$ cat config.mk
export PLATFORM = asap7
export DESIGN_NAME = sub_iter_flat
export DESIGN_NICKNAME = d
export VERILOG_FILES = /design/src/rtl/sub_iter_if.sv /design/src/rtl/sub_iter.sv /design/src/flat_wrapper.sv
export SDC_FILE = /design/constraint.sdc
export NUM_CORES = 1
export LEC_CHECK = 0
export ABC_CLOCK_PERIOD_IN_PS = 910
export BUFFER_PORTS_ARGS = -buffer_cell BUFx2_ASAP7_75t_R
export CAP_MARGIN = 40
export CORE_MARGIN = 3
export CORE_UTILIZATION = 60
export CORNER = BC
export CTS_BUF_LIST = BUFx4_ASAP7_75t_R BUFx8_ASAP7_75t_R
export CTS_CLUSTER_DIAMETER = 10
export DETAILED_ROUTE_END_ITERATION = 8
export PLACE_DENSITY = 0.91
export REMOVE_ABC_BUFFERS = 1
export SLEW_MARGIN = 20
export SYNTH_ARGS = -nofsm -noshare
export SYNTH_HDL_FRONTEND = slang
export SYNTH_SLANG_ARGS = --single-unit
$ cat constraint.sdc
# times in ps, capacitances in fF
create_clock -name clk -period 910 [get_ports clk]
set_clock_uncertainty 5 [all_clocks]
set_input_delay 91 -clock clk [delete_from_list [all_inputs] [get_ports clk]]
set_output_delay 91 -clock clk [all_outputs]
set_load 1 [all_outputs]
$ cat src/rtl/sub_iter_if.sv
// Operand/result handshake bundle for the iterative subtractor.
// The slave side is the subtractor; the master side is the ALU operand/writeback pair.
interface sub_iter_if #(
  parameter int WIDTH = 32
);
  logic             in_valid;
  logic             in_ready;
  logic [WIDTH-1:0] a;
  logic [WIDTH-1:0] b;
  logic             is_signed;
  logic             out_valid;
  logic             out_ready;
  logic [WIDTH-1:0] d;
  logic             borrow;
  logic             overflow;
  logic             zero;

  modport slave (
    input  in_valid, a, b, is_signed, out_ready,
    output in_ready, out_valid, d, borrow, overflow, zero
  );

  modport master (
    output in_valid, a, b, is_signed, out_ready,
    input  in_ready, out_valid, d, borrow, overflow, zero
  );
endinterface

$ cat src/rtl/sub_iter.sv
// Multi-cycle subtractor d = a - b, CHUNK bits per clock through a ripple-borrow chain.
// The borrow between chunks is held in brw_q; flags are registered on the final chunk.
module sub_iter #(
  parameter int WIDTH = 32,
  parameter int CHUNK = 8
) (
  input  logic      clk,
  input  logic      rst_n,
  sub_iter_if.slave bus
);

  localparam int NCHUNK = WIDTH / CHUNK;
  localparam int IDXW   = (NCHUNK > 1) ? $clog2(NCHUNK) : 1;

  typedef enum logic [1:0] {
    IDLE = 2'd0,
    RUN  = 2'd1,
    DONE = 2'd2
  } state_e;

  state_e           state_q, state_d;
  logic [WIDTH-1:0] a_q, a_d;
  logic [WIDTH-1:0] b_q, b_d;
  logic [WIDTH-1:0] d_q, d_d;
  logic             sgn_q, sgn_d;
  logic             brw_q, brw_d;
  logic             borrow_q, borrow_d;
  logic             ovf_q, ovf_d;
  logic             zero_q, zero_d;
  logic [IDXW-1:0]  idx_q, idx_d;

  logic [WIDTH-1:0] a_sh, b_sh, d_ins;
  logic [CHUNK-1:0] ca, cb, cd;
  logic             bin;
  logic             last;

  assign last = (idx_q == IDXW'(NCHUNK - 1));

  // Chunk selected by shifting rather than an indexed part-select.
  always_comb begin
    a_sh = a_q >> (32'(idx_q) * 32'(CHUNK));
    b_sh = b_q >> (32'(idx_q) * 32'(CHUNK));
    ca   = a_sh[CHUNK-1:0];
    cb   = b_sh[CHUNK-1:0];
    cd   = '0;
    bin  = brw_q;
    for (int unsigned i = 0; i < CHUNK; i++) begin
      cd[i] = ca[i] ^ cb[i] ^ bin;
      bin   = (~ca[i] & cb[i]) | (~(ca[i] ^ cb[i]) & bin);
    end
    d_ins = (d_q & ~(WIDTH'({CHUNK{1'b1}}) << (32'(idx_q) * 32'(CHUNK))))
          | (WIDTH'(cd) << (32'(idx_q) * 32'(CHUNK)));
  end

  always_comb begin
    state_d  = state_q;
    a_d      = a_q;
    b_d      = b_q;
    d_d      = d_q;
    sgn_d    = sgn_q;
    brw_d    = brw_q;
    borrow_d = borrow_q;
    ovf_d    = ovf_q;
    zero_d   = zero_q;
    idx_d    = idx_q;
    unique case (state_q)
      IDLE: begin
        if (bus.in_valid) begin
          a_d     = bus.a;
          b_d     = bus.b;
          sgn_d   = bus.is_signed;
          brw_d   = 1'b0;
          idx_d   = '0;
          state_d = RUN;
        end
      end
      RUN: begin
        d_d   = d_ins;
        brw_d = bin;
        idx_d = idx_q + IDXW'(1);
        if (last) begin
          idx_d    = '0;
          borrow_d = bin;
          zero_d   = (d_ins == '0);
          ovf_d    = sgn_q & (a_q[WIDTH-1] != b_q[WIDTH-1]) & (d_ins[WIDTH-1] != a_q[WIDTH-1]);
          state_d  = DONE;
        end
      end
      DONE: begin
        if (bus.out_ready) state_d = IDLE;
      end
      default: state_d = IDLE;
    endcase
  end

  always_ff @(posedge clk or negedge rst_n) begin
    if (!rst_n) begin
      state_q  <= IDLE;
      a_q      <= '0;
      b_q      <= '0;
      d_q      <= '0;
      sgn_q    <= 1'b0;
      brw_q    <= 1'b0;
      borrow_q <= 1'b0;
      ovf_q    <= 1'b0;
      zero_q   <= 1'b0;
      idx_q    <= '0;
    end else begin
      state_q  <= state_d;
      a_q      <= a_d;
      b_q      <= b_d;
      d_q      <= d_d;
      sgn_q    <= sgn_d;
      brw_q    <= brw_d;
      borrow_q <= borrow_d;
      ovf_q    <= ovf_d;
      zero_q   <= zero_d;
      idx_q    <= idx_d;
    end
  end

  assign bus.in_ready  = (state_q == IDLE);
  assign bus.out_valid = (state_q == DONE);
  assign bus.d         = d_q;
  assign bus.borrow    = borrow_q;
  assign bus.overflow  = ovf_q;
  assign bus.zero      = zero_q;

endmodule

$ cat src/flat_wrapper.sv
// flat-port wrapper written by rule: the top's interface ports become plain ports
module sub_iter_flat 
#(
  parameter int WIDTH = 32,
  parameter int CHUNK = 8
)
  (clk, rst_n, bus_in_valid, bus_a, bus_b, bus_is_signed, bus_out_ready, bus_in_ready, bus_out_valid, bus_d, bus_borrow, bus_overflow, bus_zero);
  sub_iter_if #(.WIDTH(WIDTH)) bus_i ();
  input  logic clk;
  input  logic rst_n;
  input wire logic [$bits(bus_i.in_valid)-1:0] bus_in_valid;
  input wire logic [$bits(bus_i.a)-1:0] bus_a;
  input wire logic [$bits(bus_i.b)-1:0] bus_b;
  input wire logic [$bits(bus_i.is_signed)-1:0] bus_is_signed;
  input wire logic [$bits(bus_i.out_ready)-1:0] bus_out_ready;
  output wire logic [$bits(bus_i.in_ready)-1:0] bus_in_ready;
  output wire logic [$bits(bus_i.out_valid)-1:0] bus_out_valid;
  output wire logic [$bits(bus_i.d)-1:0] bus_d;
  output wire logic [$bits(bus_i.borrow)-1:0] bus_borrow;
  output wire logic [$bits(bus_i.overflow)-1:0] bus_overflow;
  output wire logic [$bits(bus_i.zero)-1:0] bus_zero;
  assign bus_i.in_valid = bus_in_valid;
  assign bus_i.a = bus_a;
  assign bus_i.b = bus_b;
  assign bus_i.is_signed = bus_is_signed;
  assign bus_i.out_ready = bus_out_ready;
  assign bus_in_ready = bus_i.in_ready;
  assign bus_out_valid = bus_i.out_valid;
  assign bus_d = bus_i.d;
  assign bus_borrow = bus_i.borrow;
  assign bus_overflow = bus_i.overflow;
  assign bus_zero = bus_i.zero;
  sub_iter #(.WIDTH(WIDTH), .CHUNK(CHUNK)) u_core (.clk(clk), .rst_n(rst_n), .bus(bus_i));
endmodule
==> results.toml, run 1 <==
[clock_network]
cts.reportedPaths.clkPinSlew_ps = 24
worstSkewPairLatency_ps = 51
clock-root-buffer = "BUFx4"
cts_htree_levels = 3
postCtsSetupRepairBufs = 0
tritoncts_num_sinks = 105
cts-buffers-inserted = 9
cts_repair_resize_count = 0
cts_hold_repair.buffers = 0
longest_clk_path_bufs = 2
tritoncts = "built"

[detailed_routing]
wl_um = 1760
drt_pre_antenna_iters = 4
routed-wl-m4_um = 300
m2_length_um = 537
routed_via_density = 6.70
m3_wirelength_um = 814
drt-wirelength-per-cell_um = 2.12
via_count = 5544
first_iter_violations = 221
antenna_left = 0
route.detailed.drc = 0

[cells_and_area]
areaGrowthSynthToFinish_pct = 17.6
antenna-diode-count = 0
num-nets-final = 818
post_route_cells_drive_above_1_share = 0.291

[sta]
timing.slew.headroom = 0.468
timing_max_transition_violations_final = 0
setup_tns_ps = 0
timing_hold_violations_final = 0
final_min_period_over_clock_period = 0.703
clock.fmax_mhz = 1560
worst_pin_slew_ps = 170
setup_viol = 0
fin_crit_ps = 639
rsz0062_at_grt = "false"

[worst_hold_path]
hold_path.class = "register to register"

[synth]
syn_area_um2 = 79.3
yosysWarnings = 1
post_synth_inst_count = 553
synth_ff_type = "DFFASRHQNx1"
yosys.cell_types.count = 28
ys_seq_elements = 105
synth.yosys.seq_area_share = 0.502
synth_top_cell_by_area = "DFFASRHQNx1"
synth_top_cells_by_count = "AO21x1, DFFASRHQNx1, NOR2x1"
synth.avg_cell_area_um2 = 0.143
netlist_top_cells_area = "DFFASRHQNx1, AO21x1, NOR2x1"
synth.top_cell.area_share = 0.502
synth_async_sr_flop_share = 1.00
yosysMostFrequentCell = "AO21x1"

[place]
dp.final_hpwl_um = 1360
io_buffer_count = 105
place_congestion = 0.565

[global_route]
global_route.usage.m3 = 0.129
grt_use_m4 = 0.0424
grt_util_m2 = 0.138
first_global_vias = 5265
grt_remaining_overflow = 0
global_route.usage.total = 0.0690
gr-max-usage-layer = "M2"
grt_max_degree = 63
grt_pass1_wl_um = 2700

[floorplanning]
floorplan.die.width_um = 17.5
die_h_um = 17.5
design.core.area_um2 = 127
design.die.area_um2 = 306
initial_utilization = 0.626
standard_cell_row_count = 41
io-pin-count = 106

[worst_setup_path]
worstPathArrival_ps = 671
startpoint_type = "register"
worstSetupPathType = "register to register"
timing.critical_path.required_ps = 942
endpoint_kind = "register"
worst-path-max-fanout = 27

[flow_run]
maxcap_viol_count = 0

[status]
status = "finished clean"
## cell usage in the layout (no fill, tap or decap), types with 2 or more instances in the layout
cell type | netlist | final
INVx3 | 1 | 2
OA211x2 | 11 | 11
NAND2x2 | 2 | 2
BUFx2 | 19 | 105
OA21x2 | 27 | 27
BUFx3 | 5 | 2
AND2x2 | 29 | 29
TIEHIx1 | 1 | 105
BUFx4 | 0 | 9
NOR2x1 | 79 | 79
INVx4 | 0 | 2
OR2x2 | 17 | 17
OAI21x1 | 8 | 8
INVx1 | 57 | 57
OR3x1 | 3 | 3
AND3x1 | 9 | 8
DFFASRHQNx1 | 105 | 105
INVx2 | 1 | 2
NAND2x1 | 12 | 12
BUFx8 | 0 | 3
FAx1 | 8 | 8
AO21x1 | 130 | 130
AND4x1 | 10 | 10
BUFx16f | 0 | 3
## critical path, stage by stage, from the launching register on
cell         delay (ps)
DFFASRHQNx1         104
INVx3                42
OA211x2              45
AO21x1               21
FAx1                 19
INVx1                12
FAx1                 16
INVx1                12
FAx1                 17
INVx1                12
FAx1                 16
INVx1                12
FAx1                 16
INVx1                12
FAx1                 17
INVx1                12
FAx1                 17
INVx1                12
FAx1                 84
INVx1                23
AND4x1               27
OA211x2              21
AND4x1               21
AO32x2               21
## final timing paths
kind / start / endpoint / slack, ps / depth (start not counted)
max in group asynchronous: rst_n / u_core.bus.d[11] / 713 / 3
setup / recovery: u_core.idx_q[1] / u_core.bus.zero / 271 / 23
min in group asynchronous: rst_n / u_core.b_q[16] / 58 / 1
hold reg to reg: u_core.brw_q / u_core.brw_q / 34 / 1
hold / removal: u_core.brw_q / u_core.brw_q / 34 / 1
setup reg to reg: u_core.idx_q[1] / u_core.bus.zero / 271 / 23
## kinds of logic (layout without fill, tap and decap cells)
| group | Yosys count | in the layout | share of synthesized area |
|---|---|---|---|
| compound gates | 181 | 181 | 0.215 |
| buf+inv | 96 | 185 | 0.0789 |
| flops | 105 | 105 | 0.502 |
| other cells | 1 | 105 | 0.000552 |
| simple gates | 162 | 162 | 0.183 |
| fa+ha+maj | 8 | 8 | 0.0206 |
## registers in the layout, summed over array words and instances, names as in the netlist
register and flops:
u_core.bus.borrow 1, u_core.bus.overflow 1, u_core.b_q 32, u_core.bus.d 32, u_core.a_q 32, u_core.bus.zero 1
u_core.sgn_q 1, u_core.state_q 2, u_core.brw_q 1, u_core.idx_q 2
## layout make-up
type	count	area [µm²]
sequential	105	39.8
fill	597	33.5
multi-input combinational	351	33.3
timing repair buffer	110	8.79
tie	105	4.59
inverter	59	2.62
tap	82	2.39
clock buffer	12	1.44
clock inverter	4	0.306
## stage by stage
step / utilization / cells / cell area [µm²] / hold slack [ps] / setup slack [ps]
CTS: 0.736 / 828 / 93.2 / 33.8 / 281
floorplan: - / 620 / 80.2 / 32.6 / 253
detailed placement: 0.722 / 812 / 91.5 / 33.7 / 286
global placement: 0.714 / 809 / 90.5 / 34.1 / 298
finish: 0.736 / 828 / 93.2 / 34.0 / 271
global route: 0.736 / 828 / 93.2 / 35.1 / 249
## metal layers
metal	share of wire	up-vias
M4	0.17	74
M3	0.46	492
M2	0.31	2926
M6	0	0
M7	0	-
M5	0.060	0
M1	-	2052
Power of run 1 is not shown: default switching activity piles up to over one toggle a cycle in this logic, so the estimate is an artifact.
==> inputs of run 2 (changes only) <==
--- a/config.mk
+++ b/config.mk
@@ -5,16 +5,16 @@
 export SDC_FILE = /design/constraint.sdc
 export NUM_CORES = 1
 export LEC_CHECK = 0
-export ABC_CLOCK_PERIOD_IN_PS = 910
+export ABC_CLOCK_PERIOD_IN_PS = 600
 export BUFFER_PORTS_ARGS = -buffer_cell BUFx2_ASAP7_75t_R
 export CAP_MARGIN = 40
 export CORE_MARGIN = 3
-export CORE_UTILIZATION = 60
+export CORE_UTILIZATION = 58
 export CORNER = BC
 export CTS_BUF_LIST = BUFx4_ASAP7_75t_R BUFx8_ASAP7_75t_R
 export CTS_CLUSTER_DIAMETER = 10
 export DETAILED_ROUTE_END_ITERATION = 8
-export PLACE_DENSITY = 0.91
+export PLACE_DENSITY = 0.89
 export REMOVE_ABC_BUFFERS = 1
 export SLEW_MARGIN = 20
 export SYNTH_ARGS = -nofsm -noshare
==> constraint.sdc (replaced) <==
# times in ps, capacitances in fF
create_clock -name clk -period 600 [get_ports clk]
set_clock_uncertainty 5 [all_clocks]
set_input_delay 60 -clock clk [delete_from_list [all_inputs] [get_ports clk]]
set_output_delay 60 -clock clk [all_outputs]
set_load 1 [all_outputs]
==> results.toml, run 2 (synthesis results as in run 1) <==
[status]
status = "finished clean"

[global_route]
global_route.usage.total = 0.0675
grt_remaining_overflow = 0
grt_pass1_wl_um = 2760
grt_max_degree = 69
first_global_vias = 5276

[worst_setup_path]
worstSetupPathType = "register to register"
rr_startpoint = "u_core.idx_q[0]"
r2r_cells = 25
r2r_end = "u_core.bus.zero"
worstPathArrival_ps = 559
endpoint_kind = "register"
startpoint_type = "register"
worst-path-max-fanout = 34
setup.reg_to_reg.worst_slack_ps = 72
timing.critical_path.required_ps = 631

[floorplanning]
standard_cell_row_count = 42
initial_utilization = 0.599
io-pin-count = 106
die_h_um = 17.7
floorplan.die.width_um = 17.7
design.die.area_um2 = 313
design.core.area_um2 = 132

[sta]
timing_max_transition_violations_final = 0
fin_crit_ps = 528
setup_viol = 0
rsz0062_at_grt = "false"
timing.slew.headroom = 0.640
final_min_period_over_clock_period = 0.880
clock.fmax_mhz = 1890
timing_hold_violations_final = 0
post-route-worst-setup-slack_ps = 72.1
worst_pin_slew_ps = 115

[clock_network]
cts_hold_repair.buffers = 0
cts-buffers-inserted = 9
cts_htree_levels = 3
tritoncts = "built"
clock-root-buffer = "BUFx4"
postCtsSetupRepairBufs = 0
longest_clk_path_bufs = 2
cts_repair_resize_count = 0
tritoncts_num_sinks = 105
cts.reportedPaths.clkPinSlew_ps = 21
worstSkewPairLatency_ps = 50

[place]
dp_slack_ps = 73.3
place_congestion = 0.567
io_buffer_count = 105
dp.final_hpwl_um = 1370

[cells_and_area]
areaGrowthSynthToFinish_pct = 18.8
antenna-diode-count = 0
post_route_cells_drive_above_1_share = 0.297
num-nets-final = 825
layout_commonest_cell = "AO21x1"
most-common-layout-cells = "AO21x1, BUFx2, DFFASRHQNx1, TIEHIx1, NOR2x1"

[detailed_routing]
via_count = 5537
antenna_left = 0
route.detailed.drc = 0
drt_pre_antenna_iters = 4
routed_via_density = 6.62
first_iter_violations = 181
wl_um = 1750
drt-wirelength-per-cell_um = 2.10

[worst_hold_path]
hold_path.class = "input port to async pin"

[flow_run]
maxcap_viol_count = 0
[run 2: how the worst max path moves through the flow]
stage / from / to / slack (ps) / cells after the start
after floorplan: u_core.idx_q[0] / u_core.bus.zero / -57 / 24
after CTS: u_core.idx_q[0] / u_core.bus.zero / 68 / 25
after global placement: u_core.idx_q[0] / u_core.bus.zero / 81 / 25
after global routing: u_core.idx_q[0] / u_core.bus.zero / 44 / 25
final: u_core.idx_q[0] / u_core.bus.zero / 72 / 25
after detailed placement: u_core.idx_q[0] / u_core.bus.zero / 73 / 25
[run 2: final cells by class]
class                   count  area [µm²]
well taps                  84        2.45
clock inverters             2       0.131
fillers                   631        38.1
repair buffers            117        9.64
inverters                  59        2.62
clock buffers              14        1.65
flip-flops and latches    105        39.8
tie cells                 105        4.59
multi-input cells         351        33.3
[run 2: stage by stage]
step	area (µm²)	hold WS [ps]	TNS, ps	utilization	std cells
6_report	94.2	11.9	0	0.712	837
5_1_grt	94.2	10.9	0	0.712	837
4_1_cts	94.2	12.2	0	0.712	837
3_5_place_dp	92.4	34.7	0	0.699	821
3_3_place_gp	91.1	33.9	0	0.689	817
2_1_floorplan	80.2	32.6	-85.7	-	620
[run 2: metal layers]
metal / wire (µm) / part of all wire / global-route usage / up-vias
M6: 0 / 0 / 0 / 0
M2: 574 / 0.33 / 0.140 / 3000
M7: 0 / 0 / 0 / -
M1: - / - / - / 2065
M5: 98 / 0.056 / 0.0300 / 0
M3: 806 / 0.46 / 0.125 / 399
M4: 274 / 0.16 / 0.0386 / 73
[run 2: critical path, stage by stage, from the launching register on]
cell and delay [ps]:
DFFASRHQNx1 54, BUFx3 36, AND2x2 27, AO21x1 16, OA21x2 19, FAx1 16, INVx1 12, FAx1 17
INVx1 12, FAx1 17, INVx1 12, FAx1 17, INVx1 12, FAx1 16, INVx1 12, FAx1 17
INVx1 12, FAx1 17, INVx1 12, FAx1 40, BUFx3 20, INVx1 10, AND4x1 23, OA211x2 20
AND4x1 21, AO32x2 21
Power of run 2 is left out for the same reason.
==> inputs of run 3 (changes only) <==
--- a/config.mk
+++ b/config.mk
@@ -9,12 +9,11 @@
 export BUFFER_PORTS_ARGS = -buffer_cell BUFx2_ASAP7_75t_R
 export CAP_MARGIN = 40
 export CORE_MARGIN = 3
-export CORE_UTILIZATION = 58
+export CORE_UTILIZATION = 57
 export CORNER = BC
-export CTS_BUF_LIST = BUFx4_ASAP7_75t_R BUFx8_ASAP7_75t_R
 export CTS_CLUSTER_DIAMETER = 10
 export DETAILED_ROUTE_END_ITERATION = 8
-export PLACE_DENSITY = 0.89
+export PLACE_DENSITY = 0.88
 export REMOVE_ABC_BUFFERS = 1
 export SLEW_MARGIN = 20
 export SYNTH_ARGS = -nofsm -noshare
==> results.toml, run 3 (synthesis results as in run 1) <==
[worst_setup_path]
worstSetupPathType = "register to register"
worstPathArrival_ps = 571
timing.critical_path.required_ps = 631
crit_chain = "BUFx3 -> AND2x2 -> AO21x1 -> OR2x2 -> OA21x2 -> FAx1 -> INVx1 -> FAx1 -> INVx1 -> FAx1 -> INVx1 -> FAx1 -> INVx1 -> FAx1 -> INVx1 -> FAx1 -> INVx1 -> FAx1 -> BUFx3 -> INVx1 -> AND4x1 -> OA211x2 -> AND4x1 -> AO32x2"
worst-path-max-fanout = 26
crit_path_max_incr_delay_ps = 76
endpoint_kind = "register"
startpoint_type = "register"
worst_path_max_delay_cell = "DFFASRHQNx1"

[cells_and_area]
ff_latch_area_um2 = 39.8
most-common-layout-cells = "AO21x1, BUFx2, DFFASRHQNx1, TIEHIx1, NOR2x1"
antenna-diode-count = 0
multi_input_area_um2 = 33.3
layout_commonest_cell = "AO21x1"
layoutNonFillerInstCount = 836
n_fill_cell = 700
num-nets-final = 825
fin_area_um2 = 94.1
post_route_cells_drive_above_1_share = 0.297
areaGrowthSynthToFinish_pct = 18.7

[clock_network]
cts_htree_levels = 3
cts_hold_repair.buffers = 0
tritoncts = "built"
longest_clk_path_bufs = 2
cts-buffers-inserted = 9
worstSkewPairLatency_ps = 50
cts.reportedPaths.clkPinSlew_ps = 23
tritoncts_num_sinks = 105
clock-root-buffer = "BUFx4"
cts_repair_resize_count = 0

[flow_run]
maxcap_viol_count = 0

[sta]
fin_crit_ps = 540
setup_viol = 0
clock.fmax_mhz = 1850
rsz0062_at_grt = "false"
timing_hold_violations_final = 0
timing.slew.headroom = 0.470
final_min_period_over_clock_period = 0.900
worst_pin_slew_ps = 170
timing_max_transition_violations_final = 0
post-route-worst-setup-slack_ps = 60.0

[floorplanning]
standard_cell_row_count = 42
design.core.area_um2 = 133
design.die.area_um2 = 317
die_h_um = 17.8
initial_utilization = 0.597
floorplan.die.width_um = 17.8
io-pin-count = 106

[global_route]
grt_remaining_overflow = 0
grt_pass1_wl_um = 2740
first_global_vias = 5098
global_route.usage.total = 0.0669
grt_max_degree = 59

[detailed_routing]
via_count = 5533
wl_um = 1770
antenna_left = 0
routed_via_density = 6.62
first_iter_violations = 191
route.detailed.drc = 0
drt-wirelength-per-cell_um = 2.12
drt_pre_antenna_iters = 4

[place]
dp_slack_ps = 29.5
placed_area_um2 = 91.7
place_congestion = 0.554
dpl_cells = 818
io_buffer_count = 105
dp.final_hpwl_um = 1360

[status]
status = "finished clean"

[worst_hold_path]
hold_path.class = "input port to register"
[run 3: changes by cell type in the layout (fill, tap and decap cells not counted), sizes merged]
cell  previous run  this run
INV             61        60
[run 3: worst max-delay path: cells and delay by family, from the launching register on]
family | cells | cell delay, ps
compound gates | 4 | 70
fa+ha+maj | 7 | 142
buf+inv | 9 | 143
flops | 1 | 76
simple gates | 4 | 84
[run 3: per-stage QoR]
stage	hold slack (ps)	utilization	TNS, ps
floorplan	32.6	-	-85.7
detailed placement	34.1	0.690	0
global route	11.3	0.708	0
finish	14.3	0.708	0
global placement	34.0	0.685	0
CTS	13.2	0.704	0
[run 3: path summary, 6_finish.rpt]
check                           startpoint         endpoint  slack (ps)  depth (start not counted)
max                        u_core.idx_q[0]  u_core.bus.zero          60                         24
min                              bus_a[19]   u_core.a_q[19]          14                          2
max reg2reg                u_core.idx_q[0]  u_core.bus.zero          60                         24
min reg2reg                   u_core.brw_q     u_core.brw_q          34                          1
max in group asynchronous            rst_n    u_core.a_q[6]         453                          3
min in group asynchronous            rst_n  u_core.bus.d[9]          27                          1
[run 3: area by class of cell]
class	count	area share
multi-input combinational	351	0.354
timing repair buffer	117	0.101
sequential	105	0.423
tie	105	0.0488
clock buffer	14	0.0188
clock inverter	1	0.000775
tap	84	0.0260
inverter	59	0.0279
[run 3: per-layer routing]
layer	GRT usage	vias to the layer above	part of all wire	wire length (µm)
M1	-	2064	-	-
M2	0.143	2951	0.33	576
M3	0.115	450	0.44	774
M4	0.0411	68	0.17	298
M5	0.0335	0	0.067	119
M6	0	0	0	0
M7	0	-	0	0
[run 3: timing repair]
action / 4_1_cts / 5_1_grt
hold endpoints to repair: 0 / 0
endpoints found under the setup margin: 0 / 1
setup buffers: 0 / 2
Power of run 3 is left out for the same reason.
